### src/rtl/shift_out_reg.sv
// Parallel-in / serial-out read-out register with a valid/ready serial port.
// Captures a word in IDLE, streams it one bit per accepted transfer, then pulses done.
`timescale 1ns/1ps
module shift_out_reg #(
    parameter int n         = 4,
    parameter bit MSB_FIRST = 1'b1
) (
    input  logic         clk,
    input  logic         rst,
    input  logic [n-1:0] in,
    input  logic         load,
    input  logic         clr,
    output logic         sout,
    output logic         sout_valid,
    input  logic         sout_ready,
    output logic         busy,
    output logic         done
);
    function automatic int f_clog2(input int value);
        int w;
        w = 0;
        while ((1 << w) < value) w++;
        return w;
    endfunction

    localparam int CW = (f_clog2(n + 1) < 1) ? 1 : f_clog2(n + 1);

    typedef enum logic [1:0] {
        S_IDLE  = 2'd0,
        S_SHIFT = 2'd1,
        S_DONE  = 2'd2
    } state_t;

    state_t          r_state;
    state_t          w_next;
    logic [n-1:0]    r_shreg;
    logic [CW-1:0]   r_count;
    logic            w_accept;
    logic            w_capture;
    logic            w_last;
    logic            w_bit;

    assign w_accept  = (r_state == S_SHIFT) && sout_ready;
    assign w_capture = (r_state == S_IDLE) && load;
    assign w_last    = w_accept && (r_count == CW'(1));

    always_ff @(posedge clk or posedge rst) begin
        if (rst) begin
            r_state <= S_IDLE;
        end else begin
            r_state <= w_next;
        end
    end

    // clr is active-low and outranks every other request on the same edge
    always_comb begin
        w_next = r_state;
        if (!clr) begin
            w_next = S_IDLE;
        end else begin
            case (r_state)
                S_IDLE:  if (load)   w_next = S_SHIFT;
                S_SHIFT: if (w_last) w_next = S_DONE;
                S_DONE:  w_next = S_IDLE;
                default: w_next = S_IDLE;
            endcase
        end
    end

    always_ff @(posedge clk or posedge rst) begin
        if (rst) begin
            r_shreg <= '0;
            r_count <= '0;
        end else if (!clr) begin
            r_shreg <= '0;
            r_count <= '0;
        end else if (w_capture) begin
            r_shreg <= in;
            r_count <= CW'(n);
        end else if (w_accept) begin
            r_shreg <= MSB_FIRST ? (r_shreg << 1) : (r_shreg >> 1);
            if (r_count != '0) begin
                r_count <= r_count - 1'b1;
            end
        end
    end

    // Outputs are pure decodes of registered state; sout_ready never reaches them
    assign w_bit      = MSB_FIRST ? r_shreg[n-1] : r_shreg[0];
    assign sout       = (r_state == S_SHIFT) && w_bit;
    assign sout_valid = (r_state == S_SHIFT);
    assign busy       = (r_state == S_SHIFT) || (r_state == S_DONE);
    assign done       = (r_state == S_DONE);

endmodule
### config.mk
export PLATFORM = asap7
export DESIGN_NAME = shift_out_reg
export DESIGN_NICKNAME = d
export VERILOG_FILES = /design/src/rtl/shift_out_reg.sv
export SDC_FILE = /design/constraint.sdc
export NUM_CORES = 1
export LEC_CHECK = 0
export ABC_CLOCK_PERIOD_IN_PS = 140
export BUFFER_PORTS_ARGS = -buffer_cell BUFx2_ASAP7_75t_R
export CORE_MARGIN = 1
export CORE_UTILIZATION = 30
export CORNER = BC
export CTS_CLUSTER_SIZE = 20
export DETAILED_ROUTE_END_ITERATION = 16
export GPL_TIMING_DRIVEN = 0
export PLACE_DENSITY = 0.57
export SKIP_LAST_GASP = 1
export SYNTH_ARGS = -nofsm -noshare
export SYNTH_HDL_FRONTEND = slang
export SYNTH_SLANG_ARGS = --single-unit
### constraint.sdc
# times in ps, capacitances in fF
create_clock -name clk -period 140 [get_ports clk]
set_input_delay 21 -clock clk [delete_from_list [all_inputs] [get_ports clk]]
set_output_delay 21 -clock clk [all_outputs]
set_load 0.5 [all_outputs]
======== Word level (Yosys, flattened, before mapping) ========
Cells that the tools add are included.
word-level totals
  register bits ........................... 9
  input port bits ......................... 9
  output and inout bits ................... 4
  word-level logic and storage cells ...... 31
cells by class
  add/sub/neg operators ................... 1
  equal/unequal tests ..................... 7
  mux-type cells .......................... 11
  reductions and logical operators ........ 9
operators with widths
  operator                                                                  number
  3-bit 2-to-1 mux                                                          4
  4-bit 2-to-1 mux                                                          3
  2-bit 2-to-1 mux                                                          3
  3-bit by 1-bit inequality test with 1-bit output (second input constant)  2
  1-bit logical AND                                                         4
  2-bit one-hot mux with 2 select lines                                     1
  2-bit AND reduction                                                       2
  3-bit by 1-bit == test with 1-bit output (second input constant)          1
  3-bit by 2-bit inequality test with 1-bit output (second input constant)  1
  3-bit inequality test (second input constant)                             1
  3-bit nonzero test                                                        1
  3-bit by 1-bit subtractor with 3-bit output (second input constant)       1
  2-bit by 1-bit == test with 1-bit output (second input constant)          1
  2-bit == test (second input constant)                                     1
  2-bit logical NOT                                                         1
  1-bit logical OR                                                          1

======== Logic depth before layout (Yosys ltp) ========
Gate-level depths: netlist (run 1).
  depth after elaboration ................. 6
  mapped depth ............................ 5

======== Least setup slack after synthesis (run 1) ========
No wires, ideal clock.
  path type ............................... flip-flop to flip-flop
  start ................................... reg r_state[0]
  end ..................................... reg r_count[1]
  setup time .............................. 14.8 ps
  data arrival time ....................... 128.9 ps
  setup slack ............................. -3.6 ps
  stages on the path, launching flop included .. 6
  period minus slack after synthesis ...... 143.6 ps
  cells stage by stage .................... DFFASRHQNx1 BUFx6f INVx2 AND3x2 AND4x1 OA211x2
between the ends
  word-level cells in the longest chain between the ends .. 4
  elaborated cells on any way between the ends .. 9
  those cells by class .................... 3 x eq/ne; 2 x mux; 4 x reduce/logical
ends and longest elaborated chain
  what                                                                                                   line    source
  start, declared                                                                                        34      state_t r_state;
  start signal, assigned                                                                                 51      r_state <= w_next;
  2-bit by 1-bit == test with 1-bit output or 2-bit logical NOT (tied branches)                          43, 44
  1-bit logical AND, on equally long branches                                                            43, 44
  3-bit by 1-bit inequality test with 1-bit output (no source line) or 3-bit 2-to-1 mux (tied branches)  n/a
  2-bit AND reduction (no source line) or 3-bit 2-to-1 mux (tied branches)                               n/a
  end signal, assigned                                                                                   79      r_count <= CW'(n);
  end signal, assigned                                                                                   83      r_count <= r_count - 1'b1;
  end, declared                                                                                          37      logic [CW-1:0] r_count;
Parallel ways exist; a longest one is shown, timed or not.
A chain may end at the register's enable or synchronous reset.

======== Worst setup path after layout (run 1) ========
  start ................................... reg r_state[0]
  end ..................................... out busy
between the ends
  word-level cells in the longest chain between the ends .. 2
  elaborated cells on any way between the ends .. 3
  those cells by class .................... 2 x eq/ne; 1 x reduce/logical
ends and longest elaborated chain
  what                                                                       line  source
  2-bit by 1-bit == test with 1-bit output or 2-bit == test (tied branches)  92    assign busy = (r_state == S_SHIFT) || (r_state == S_DONE);
  1-bit logical OR *                                                         92
  end, declared                                                              16    output logic busy,
Mark *: on every way between the ends. The rest lies on a longest branch, timed or not.

==> impl.org, run 1 <==
** Run status
- Outcome :: finished with violations
- Violated checks :: setup timing

** STA
- Max_slew headroom :: between 80% and 90%
- Max Transition Viols Final :: 0
- Minimum hold slack :: 3.37 ps
- Based on the critical path, the design can be clocked at up to about 6.4 GHz.
- On the final layout, the worst clock skew is 1.44 ps.
- The count of endpoints failing hold in the final timing report was 0.
- Final worst path period share :: 111%
- Setup violations remaining at the end of the flow were counted as 11.
- Post-layout worst setup margin :: -15.9 ps
- Setup repair after global routing could not meet its margin everywhere.
- Worst-Margin Slew :: just under 60 ps
- After layout, the minimum clock period comes to approximately 160 ps.

** Worst setup path
- Critical Path Source Type :: flop
- At the worst endpoint, the arrival time is between 100 and 150 ps.
- The setup path with the least slack is of type reg2out.
- The largest single stage delay on the critical path is roughly 43 ps.
- Along the worst path, the maximum fanout reaches 4.
- Worst setup EP type :: primary output
- Slowest library cell on the worst path :: DFFASRHQNx1_ASAP7_75t_R
- Walking the worst path, the cells encountered are BUFx6f > INVx4 > AND2x4 > OR2x2 > BUFx3.
- Required time worst endpoint :: around 120 ps
- The cell family contributing the most delay on the critical path is flip-flops.
- Together, buffers and inverters on the worst path number 3.

** Final layout
- # nets final :: 98
- Fraction of layout instances using a drive strength above 1 :: approximately 56%
- From synthesis to final layout, the design area changed by 45.6%.
- Number of filler instances in the final layout :: 163
- Antenna diodes :: 0
- Post-route cell area :: approximately 11 um2
- In the final layout, flip-flops and latches occupy 3.41 um2.
- Area of combinational cells with multiple inputs :: about 3.8 um2

** Clock tree
- For this design, the sink count on the clock tree is 9.
- Total CTS buffers :: 3
- Maximum count of clock buffers along a single path :: 2
- In this run the number of H-tree levels came out at 1.
- At the later pin of the worst-skew pair, clock insertion delay measures 29 ps.
- Library cell used as clock root buffer :: BUFx2_ASAP7_75t_R
- CTS hold repair buffers :: 0
- TritonCTS built the clock tree.
- Clock transition at the registers of the reported paths :: 13 ps

** Die
- The die is 7.07 um tall.
- Row generation in the floorplan step produced 18 rows.
- Die width :: a little over 7 um
- Initial standard-cell utilization of the core :: a little under a third
- Number of I/O pins :: 13
- Core area :: roughly 24 um2
- Die area :: 50.0 um2

** Yosys
- For this run, the leading register cell type out of synthesis is DFFASRHQNx1_ASAP7_75t_R.
- Post-synth top area share :: roughly 44%
- In this run, distinct cell masters in the synthesized netlist total 16.
- The synthesized design contains 9 register bits.
- In the synthesized netlist the async set-or-reset flop fraction comes to 100%.
- Largest cells by area after synthesis :: DFFASRHQNx1_ASAP7_75t_R (44%), OA211x2_ASAP7_75t_R (11%), AND2x2_ASAP7_75t_R (7.9%)
- Leading area contributor after synthesis :: DFFASRHQNx1_ASAP7_75t_R
- In the synthesized netlist, the number of instances is just under 60.
- Avg Inst Size Synth :: between 0.1 and 0.15 um2
- Sequential element share of the synthesized area :: about 44%
- The mapped netlist covers around 7.7 um2.
- For this run, the number of Yosys warnings is 1.

** GRT
- GRT Residual Overflow :: 0
- Number of global-route vias before repair :: 635
- The first global-routing pass estimated roughly 260 um of wire.
- Global routing consumed, over all layers together, between 4 and 5% of the routing resources.
- Maximum number of pins on one net before global-route repair :: 10

** Route
- Highest metal layer with signal wires :: M5
- Routed length on M4 :: approximately 7 um
- After detailed routing, the number of vias per cell comes to just under 5.
- Across all layers, the routed design uses a little over 600 vias.
- The detailed router put a total of roughly 70 um of wire on M2.
- ANT nets after route :: 0
- Routed Wire Length :: between 150 and 200 um
- DR WL M3 :: 65 um
- Dividing the detail-routed wire length by the instance count gives between 1 and 1.5 um.
- Detailed-router iteration count before antenna repair :: 3
- 1st-iter DRT viols :: 4
- After detailed routing, the number of remaining DRC violations is 0.

** Power and ir drop
- Power density over cell area :: 18,500 nW/um2
- For this design the static power due to leakage is about 6.3 nW.
- Total power for the finished layout comes to approximately 0.21 mW.
- Maximum vdd drop :: around 5.4 mV

** Place
- Detailed placement finished with a half-perimeter wire length of 114 um.
- Global placement routability congestion :: approximately 0.46
- Placed inst area :: ~10 um2
- Number of port buffers :: 12

** Run
- Count of max-cap constraint violations :: 0

** Worst hold path
- Kind of path behind the tightest hold check :: in2async
cell type report:
type / instances / share of cell area, %
well taps: 36 / 9.35
flip-flops and latches: 9 / 30.4
clock buffers: 4 / 2.60
repair buffers: 18 / 14.4
plain buffers: 1 / 1.30
inverters: 11 / 4.81
tie cells: 9 / 3.51
multi-input cells: 36 / 33.6
cell families after synthesis:
kind of cell           count (synthesis)  synth area share [%]
AOI/OAI and AO/OA                     13                  18.7
buffers and inverters                 12                  8.51
and+or+nand+nor                       23                  28.0
DFF                                    9                  44.2
other                                  1                 0.567
path summary, 6_finish.rpt:
kind                                             start                     end  slack, ps  depth (start not counted)
worst max-delay path            r_state[0]$_DFFE_PP0P_                    busy        -16                          5
worst min-delay path                               rst  r_state[1]$_DFFE_PP0P_          3                          2
worst max register to register  r_state[1]$_DFFE_PP0P_  r_count[2]$_DFFE_PP0P_        -14                          5
worst min register to register  r_count[2]$_DFFE_PP0P_  r_state[1]$_DFFE_PP0P_         57                          2
max in group asynchronous                          rst  r_count[2]$_DFFE_PP0P_        126                          2
min in group clk                                   clr  r_shreg[0]$_DFFE_PP0P_         12                          2
report_power, final:
group,total (mW),switching [mW],internal (mW)
Combinational,0.0649,0.0279,0.0370
Clock,0.0725,0.0347,0.0378
Sequential,0.0704,0.00222,0.0682
Total,0.208,0.0649,0.143
cells in the final DEF, fill, tap and decap left out, drive strengths merged:
cell type,n
AND3,6
OR4,3
TIEHI,9
INV,11
AND2,7
OR3,2
OA21,5
DFFASRHQN,9
NAND2,1
BUF,23
OAI21,1
AND4,2
OR2,2
OA211,7
synth_stat cells (2+ instances only):
master / n
AND2x2_ASAP7_75t_R: 7
AND3x1_ASAP7_75t_R: 5
AND4x1_ASAP7_75t_R: 2
DFFASRHQNx1_ASAP7_75t_R: 9
INVx1_ASAP7_75t_R: 9
INVx2_ASAP7_75t_R: 2
OA211x2_ASAP7_75t_R: 7
OA21x2_ASAP7_75t_R: 5
OR2x2_ASAP7_75t_R: 2
OR3x1_ASAP7_75t_R: 2
OR4x1_ASAP7_75t_R: 3
layer usage:
layer | GRT usage [%] | vias to the layer above
M1 | - | 249
M2 | 9.00 | 328
M3 | 7.21 | 18
M4 | 1.50 | 10
M5 | 2.99 | 0
M6 | 0 | 0
M7 | 0 | -
sequential cells by signal, indices dropped and copies added (netlist names):
register  cells
r_count       3
r_shreg       4
r_state       2
timing repair:
item	4_1_cts	5_1_grt
setup buffers	5	1
pin swaps	2	4
setup endpoints to repair	11	11
resized for setup	7	4
stage by stage:
| stage | util (%) | TNS [ps] | instances | setup WS [ps] |
|---|---|---|---|---|
| after floorplan | - | -7.01 | 66 | -3.63 |
| after global placement | 40.9 | -42.1 | 114 | -10.9 |
| after detailed placement | 40.9 | -47.0 | 114 | -11.2 |
| after CTS | 44.9 | -132 | 123 | -15.6 |
| after global routing | 46.0 | -161 | 124 | -20.9 |
| final | 46.0 | -118 | 124 | -15.9 |
No activity file was read; power rests on OpenSTA's default activity.
==> run 2, diff against run 1 <==
--- a/config.mk
+++ b/config.mk
@@ -6,7 +6,7 @@
 export NUM_CORES = 1
 export LEC_CHECK = 0
 export ABC_CLOCK_PERIOD_IN_PS = 140
-export BUFFER_PORTS_ARGS = -buffer_cell BUFx2_ASAP7_75t_R
+export BUFFER_PORTS_ARGS = -buffer_cell BUFx3_ASAP7_75t_R
 export CORE_MARGIN = 1
 export CORE_UTILIZATION = 30
 export CORNER = BC
==> run 2 against run 1 <==
Effect of this change:
- combinational power is 5.1% lower
- register-to-register slack about the same
- clock skew grew 0.055 ps
- cell area down 1.3%
- count of clock-buffer cells in the layout unchanged
- the flow still finishes with violations (setup timing)
- critical endpoint is now r_shreg[1]$_DFFE_PP0P_
- global-route usage fell by 0.058 points
- largest cell class unchanged
==> impl.org, run 2 (same netlist as run 1, synthesis figures left out) <==
** STA
- The count of endpoints failing hold in the final timing report came to 0.
- Max_slew headroom :: between 80% and 90%
- After layout, the worst path uses 111% of the clock period.
- After layout, the minimum clock period comes to 156 ps.
- Max Transition Viols Final :: 0
- Clock skew after layout :: 1.50 ps
- Final Setup Violations :: 11
- Post-layout worst setup margin :: -15.6 ps
- Setup repair after global routing could not meet its margin everywhere.
- Worst-Margin Slew :: 56.4 ps
- For this run, the top clock speed supported by timing is approximately 6.4 GHz.

** Worst setup path
- In this run the worst setup path terminates at r_shreg[1]$_DFFE_PP0P_.
- Crit. Startpoint :: r_state[0]$_DFFE_PP0P_
- CP arrival :: 171 ps
- Worst-case register-to-register setup slack :: -16 ps
- Along the worst path, the maximum fanout reaches 6.
- Required time worst endpoint :: ~160 ps
- The endpoint identified for the worst register-to-register timing path is r_shreg[1]$_DFFE_PP0P_.
- In this run the critical register-to-register path is launched from r_state[0]$_DFFE_PP0P_.
- STA classifies the critical path startpoint as a flop.
- The worst setup path is of the reg2reg kind.
- Counting cells, the worst reg-to-reg path comes to 6.
- The worst setup path is captured at a flop.

** Place
- Post-placement setup slack :: -10.6 ps
- The placed instances occupy a cell area of between 10 and 15 um2.
- Input and output buffers added on the ports amount to 12.
- Post-detailed-placement half-perimeter wirelength :: around 110 um
- Routability-driven placement finished with a final weighted congestion of about 0.46.

** Final layout
- The largest registers in the layout are r_shreg x4, r_count x3, r_state x2.
- The repair_antennas step left the layout with diodes totalling 0.
- After routing the design area is roughly 11 um2.
- Of the cells placed in the final design, the portion with a size suffix greater than 1 is between 50% and 60%.
- From synthesis to final layout, the design area changed by 43.7%.
- The register with the most flip-flops in the layout has 4 of them.
- The final layout contains 97 nets.
- Commonest cells after routing, fill and taps aside :: BUFx3_ASAP7_75t_R (17), INVx1_ASAP7_75t_R (9), DFFASRHQNx1_ASAP7_75t_R (9), TIEHIx1_ASAP7_75t_R (9), OA211x2_ASAP7_75t_R (7)
- More flip-flops sit in one register than any other, and that register is r_shreg.
- The library cell used most frequently in the layout, excluding fill and tap cells, is BUFx3_ASAP7_75t_R.

** Die
- The die covers between 40 and 50 um2.
- The floorplan has 18 rows.
- From left edge to right edge, the die measures around 7.1 um.
- Number of I/O pins :: 13
- From bottom edge to top edge, the die measures 7.07 um.
- Initial standard-cell utilization of the core :: about a third
- Core area :: about 24 um2

** Power and ir drop
- Post-layout total power :: 0.204 mW
- The analysis attributes to cell leakage a power of between 6 and 7 nW.
- Power density over cell area :: around 18,000 nW/um2
- Across the VDD grid, the largest voltage drop is 7.05 mV.

** Route
- ANT nets after route :: 0
- Detailed-route vias per instance :: between 4 and 5
- Routed Wire Length :: approximately 150 um
- 1st-iter DRT viols :: 13
- Detailed-router iteration count before antenna repair :: 2
- Average wire length per cell after detail routing :: between 1 and 1.5 um
- After detailed routing, the number of remaining DRC violations is 0.
- Summing over every cut layer, the via total after detailed routing is approximately 610.

** Clock tree
- TritonCTS built the clock tree.
- Library cell used as clock root buffer :: BUFx2_ASAP7_75t_R
- CTS hold repair buffers :: 0
- Htree depth :: 1
- CTS saw 9 sinks.
- The longest clock path from root to sink contains 2 buffers.
- Later-pin clock latency in the skew report :: approximately 29 ps
- Total CTS buffers :: 3
- Clock transition at the registers of the reported paths :: 13 ps

** GRT
- Global-route wire length before repair :: between 200 and 300 um
- The via count of the first global-routing pass came to 586.
- GRT Residual Overflow :: 0
- Global router's overall resource usage :: 4.10%
- Maximum number of pins on one net before global-route repair :: 10

** Run status
- The final reports fail on setup timing.
- The run finished, with violations left.

** Worst hold path
- Kind of path behind the tightest hold check :: in2async

** Run
- Count of max-cap constraint violations :: 0
-- run 2: how the worst min path moves through the flow --
stage	endpoint	slack, ps	cells after the start	startpoint
after floorplan	r_count[0]$_DFFE_PP0P_	18	1	rst
after global placement	r_state[1]$_DFFE_PP0P_	33	2	rst
after detailed placement	r_state[1]$_DFFE_PP0P_	33	2	rst
after CTS	r_shreg[3]$_DFFE_PP0P_	2	2	rst
after global routing	r_shreg[3]$_DFFE_PP0P_	2	2	rst
final	r_state[1]$_DFFE_PP0P_	2	2	rst
-- run 2: what timing repair did --
action	4_1_cts	5_1_grt
endpoints found under the setup margin	11	11
setup buffers	4	1
pin swaps	2	4
resized for setup	4	0
-- run 2: critical path, stage by stage (launching register included) --
cell	delay, ps
DFFASRHQNx1_ASAP7_75t_R	42
BUFx6f_ASAP7_75t_R	17
BUFx3_ASAP7_75t_R	16
NAND2x2_ASAP7_75t_R	11
OR2x2_ASAP7_75t_R	19
OA211x2_ASAP7_75t_R	21
OA21x2_ASAP7_75t_R	16
-- run 2: where the power goes --
part | switching (mW) | internal, mW | total (mW)
logic | 0.0271 | 0.0345 | 0.0616
clock network | 0.0345 | 0.0378 | 0.0723
registers | 0.00218 | 0.0682 | 0.0704
-- run 2: layout make-up --
| type | instances | area, um2 |
|---|---|---|
| tie cells | 9 | 0.394 |
| clock buffers | 4 | 0.292 |
| inverters | 11 | 0.539 |
| flip-flops and latches | 9 | 3.41 |
| repair buffers | 17 | 1.49 |
| well taps | 36 | 1.05 |
| plain buffers | 1 | 0.146 |
| multi-input cells | 36 | 3.76 |
| fillers | 133 | 13.3 |
-- run 2: metal layers --
layer / up-vias / global-route usage, % / routed length [um]
M1: 247 / - / -
M2: 323 / 9.00 / 66
M3: 31 / 6.89 / 61
M4: 10 / 1.84 / 12
M5: 0 / 2.73 / 8
M6: 0 / 0 / 0
M7: - / 0 / 0
-- run 2: stage by stage --
| stage | utilization, % | hold WS (ps) | instances | setup TNS, ps |
|---|---|---|---|---|
| final | 45.4 | 1.98 | 123 | -114 |
| after global routing | 45.4 | 1.86 | 123 | -160 |
| after CTS | 45.0 | 2.40 | 122 | -110 |
| after detailed placement | 41.6 | 32.8 | 114 | -40.9 |
| after global placement | 41.6 | 32.8 | 114 | -42.5 |
| after floorplan | - | 18.1 | 66 | -7.01 |
==> run 3, diff against run 2 <==
--- a/config.mk
+++ b/config.mk
@@ -13,6 +13,7 @@
 export CTS_CLUSTER_SIZE = 20
 export DETAILED_ROUTE_END_ITERATION = 16
 export GPL_TIMING_DRIVEN = 0
+export MAX_ROUTING_LAYER = M5
 export PLACE_DENSITY = 0.57
 export SKIP_LAST_GASP = 1
 export SYNTH_ARGS = -nofsm -noshare
==> run 3 against run 2 <==
Effect of this change:
- the run still ends with setup timing unresolved
- sequential cell count unchanged
- first-iteration DRC count did not move
- register-to-register slack barely moved
- sequential share of layout area decreased by 0.081 points
- global-route usage increased by 1.3 points
- critical path type unchanged
==> impl.org, run 3 (same netlist as run 1, synthesis figures left out) <==
** Run status
- Outcome :: finished with violations
- Violated checks :: setup timing

** Worst setup path
- Crit path largest cell delay :: about 53 ps
- Counting cells, the worst reg-to-reg path comes to 5.
- Setup CP Type :: reg2reg
- Among cell families on the critical path, the largest total delay comes from flip-flops.
- The worst setup path is captured at a flop.
- Of all nets on the critical path, the largest fanout is 5.
- The startpoint identified for the worst register-to-register timing path is r_state[1]$_DFFE_PP0P_.
- The slowest stage of the critical path belongs to the cell DFFASRHQNx1_ASAP7_75t_R.
- Across all register-to-register paths, the minimum setup slack is -15 ps.
- Traced cell by cell, the critical path runs through INVx2 > BUFx3 > OR3x1 > OR3x1 > OA211x2.
- The worst setup path is launched from a flop.
- Cell with the most instances on the worst path :: OR3x1_ASAP7_75t_R
- The critical path contains buffers and inverters numbering 2 combined.
- The endpoint identified for the worst register-to-register timing path is r_count[2]$_DFFE_PP0P_.
- Tracing the worst setup path back leads to its startpoint at r_state[1]$_DFFE_PP0P_.
- At the worst endpoint, the required time is ~170 ps.
- CP arrival :: between 150 and 200 ps

** STA
- Worst-Margin Slew :: ~56 ps
- Setup repair after global routing could not meet its margin everywhere.
- The worst path in the final design needs a cycle of 155 ps, including I/O delays and setup.
- Setup violations remaining at the end of the flow were counted as 11.
- For this run, the top clock speed supported by timing is about 6.4 GHz.
- The clock arrives with between 1 and 1.5 ps of skew.
- Sum Neg Setup Slack :: -110 ps
- Max Transition Viols Final :: 0
- Fin. Hold Viols :: 0
- Final worst path period share :: 111%
- Max_slew headroom :: 82.4%
- After layout, the worst setup slack is -15.4 ps.

** Die
- The core region is about 24 um2.
- In this run the count of I/O pins placed on the die edge is 13.
- # rows :: 18
- The initial utilization of the core area, before any placement, comes to between 30% and 40%.
- In this run the horizontal extent of the chip is approximately 7 um.
- Die extent in y :: 7.07 um
- The floorplan step defined a die boundary enclosing ~50 um2.

** Clock tree
- CTS sink count :: 9
- Clock latency on the worst-skew pair, taken at its later pin, is ~29 ps.
- Clock tree synthesis inserted a total of 3 buffers.
- Clock transition at the registers of the reported paths :: around 13 ps
- Library cell used as clock root buffer :: BUFx2_ASAP7_75t_R
- Htree depth :: 1
- Maximum count of clock buffers along a single path :: 2
- Clock tree from TritonCTS :: done

** Final layout
- Leaving out fill and tap cells, the most frequent cell in the layout is BUFx3_ASAP7_75t_R.
- Largest registers :: r_shreg x4, r_count x3, r_state x2
- Relative to the synthesized area, the layout overhead comes to 44.0%.
- Largest register FFs :: 4
- Non-filler cells in the finished layout :: between 100 and 150
- 0 antenna diodes ended up in the layout.
- Commonest cells after routing, fill and taps aside :: BUFx3_ASAP7_75t_R (16), INVx1_ASAP7_75t_R (9), DFFASRHQNx1_ASAP7_75t_R (9), TIEHIx1_ASAP7_75t_R (9), OA211x2_ASAP7_75t_R (7)
- Number of filler instances in the final layout :: between 100 and 150
- Register with the most flip-flops :: r_shreg
- Fraction of layout instances using a drive strength above 1 :: roughly 54%
- Post-route cell area :: around 11 um2
- # nets final :: 97

** Power and ir drop
- Internal power contribution :: approximately 0.14 mW
- The analysis attributes to net switching a power of roughly 0.064 mW.
- Switching share of total power :: 31.3%
- Sequential cells burn about a third of the power.
- Post-layout total power :: a little over 0.2 mW
- IR analysis of the VDD net gives a maximum drop of slightly above 7 mV.
- Power density over cell area :: about 18,000 nW/um2
- Combinational cell fraction of total power :: a little under a third
- Reported leakage power :: 6.21 nW
- Proportion of power drawn by the clock network :: between 30 and 40%

** Route
- After detailed routing, the average wire length per cell comes to approximately 1.2 um.
- Detailed-route vias per instance :: about 5.0
- In this run, the number of DRC markers left after iteration 0 of detailed routing was 13.
- The count of nets left with antenna violations once routing finished came out at 0.
- For this run, design rule violations remaining after detail routing come to 0.
- Via count :: between 600 and 700
- The first TritonRoute pass finished after 2 iterations.
- The routed design has approximately 150 um of wire.

** Run
- The tool flagged a number of max-cap violations equal to 0.

** Place
- Global placement routability congestion :: 0.494
- Input and output buffers added on the ports amount to 12.
- Placed inst area :: about 10 um2
- Summed over all nets, the half-perimeter wirelength after detailed placement is 109 um.
- In this run, placement finished with an instance count of 114.

** GRT
- After global routing the overflow that remains totals 0.
- Number of global-route vias before repair :: about 580
- The first global-routing pass estimated 253 um of wire.
- In the global route stage, overall resource usage came out at 5.36%.
- Maximum number of pins on one net before global-route repair :: 10

** Worst hold path
- The path class of the tightest hold or removal check is in2async.
[run 3: cell types whose count changed in the layout (fill, tap and decap cells not counted)]
cell,before,now
BUFx4f_ASAP7_75t_R,0,1
BUFx3_ASAP7_75t_R,17,16
[run 3: cell type report]
cell class,count,area (um2),area share [%]
inverter,11,0.539,4.86
sequential,9,3.41,30.7
timing repair buffer,17,1.52,13.6
clock buffer,4,0.292,2.62
tie,9,0.394,3.54
buffer,1,0.146,1.31
tap,36,1.05,9.45
multi-input combinational,36,3.76,33.9
[run 3: worst reg2reg max path: stages (launching register included)]
cell and delay, ps:
DFFASRHQNx1_ASAP7_75t_R 53, INVx2_ASAP7_75t_R 9, BUFx3_ASAP7_75t_R 16, OR3x1_ASAP7_75t_R 27
OR3x1_ASAP7_75t_R 22, OA211x2_ASAP7_75t_R 25
[run 3: power groups by stage]
stage                     clock network (mW)  logic, mW  registers, mW
final                                 0.0724     0.0621         0.0704
after global routing                  0.0784     0.0649         0.0705
after CTS                             0.0734     0.0609         0.0704
after detailed placement                   0     0.0550         0.0719
after global placement                     0     0.0550         0.0718
after floorplan                            0     0.0398         0.0716
[run 3: routing by layer]
layer	up-vias	global-route usage (%)	wire length (um)
M1	247	-	-
M2	322	9.23	67
M3	31	7.08	63
M4	11	1.67	11
M5	0	2.47	7
M6	0	-	0
M7	-	-	0
[run 3: per-stage QoR]
stage | utilization (%) | worst slack (ps) | hold slack, ps
after CTS | 45.2 | -15.1 | 2.40
after global placement | 41.6 | -11.0 | 32.8
final | 45.5 | -15.4 | 1.90
after detailed placement | 41.6 | -10.6 | 32.8
after global routing | 45.5 | -19.6 | 1.87
after floorplan | - | -3.63 | 18.1
[run 3: timing repair]
action / 4_1_cts / 5_1_grt
resized for setup: 5 / 0
hold buffers: 0 / 0
setup buffers: 4 / 1
setup endpoints to repair: 11 / 11
pin swaps: 3 / 5
[run 3: worst max path at each step]
stage | endpoint | slack [ps] | depth (start not counted)
floorplan | r_count[1]$_DFFE_PP0P_ | -4 | 5
global placement | r_count[2]$_DFFE_PP0P_ | -11 | 4
detailed placement | r_count[2]$_DFFE_PP0P_ | -11 | 4
CTS | busy | -15 | 4
global route | busy | -20 | 5
finish | r_count[2]$_DFFE_PP0P_ | -15 | 5
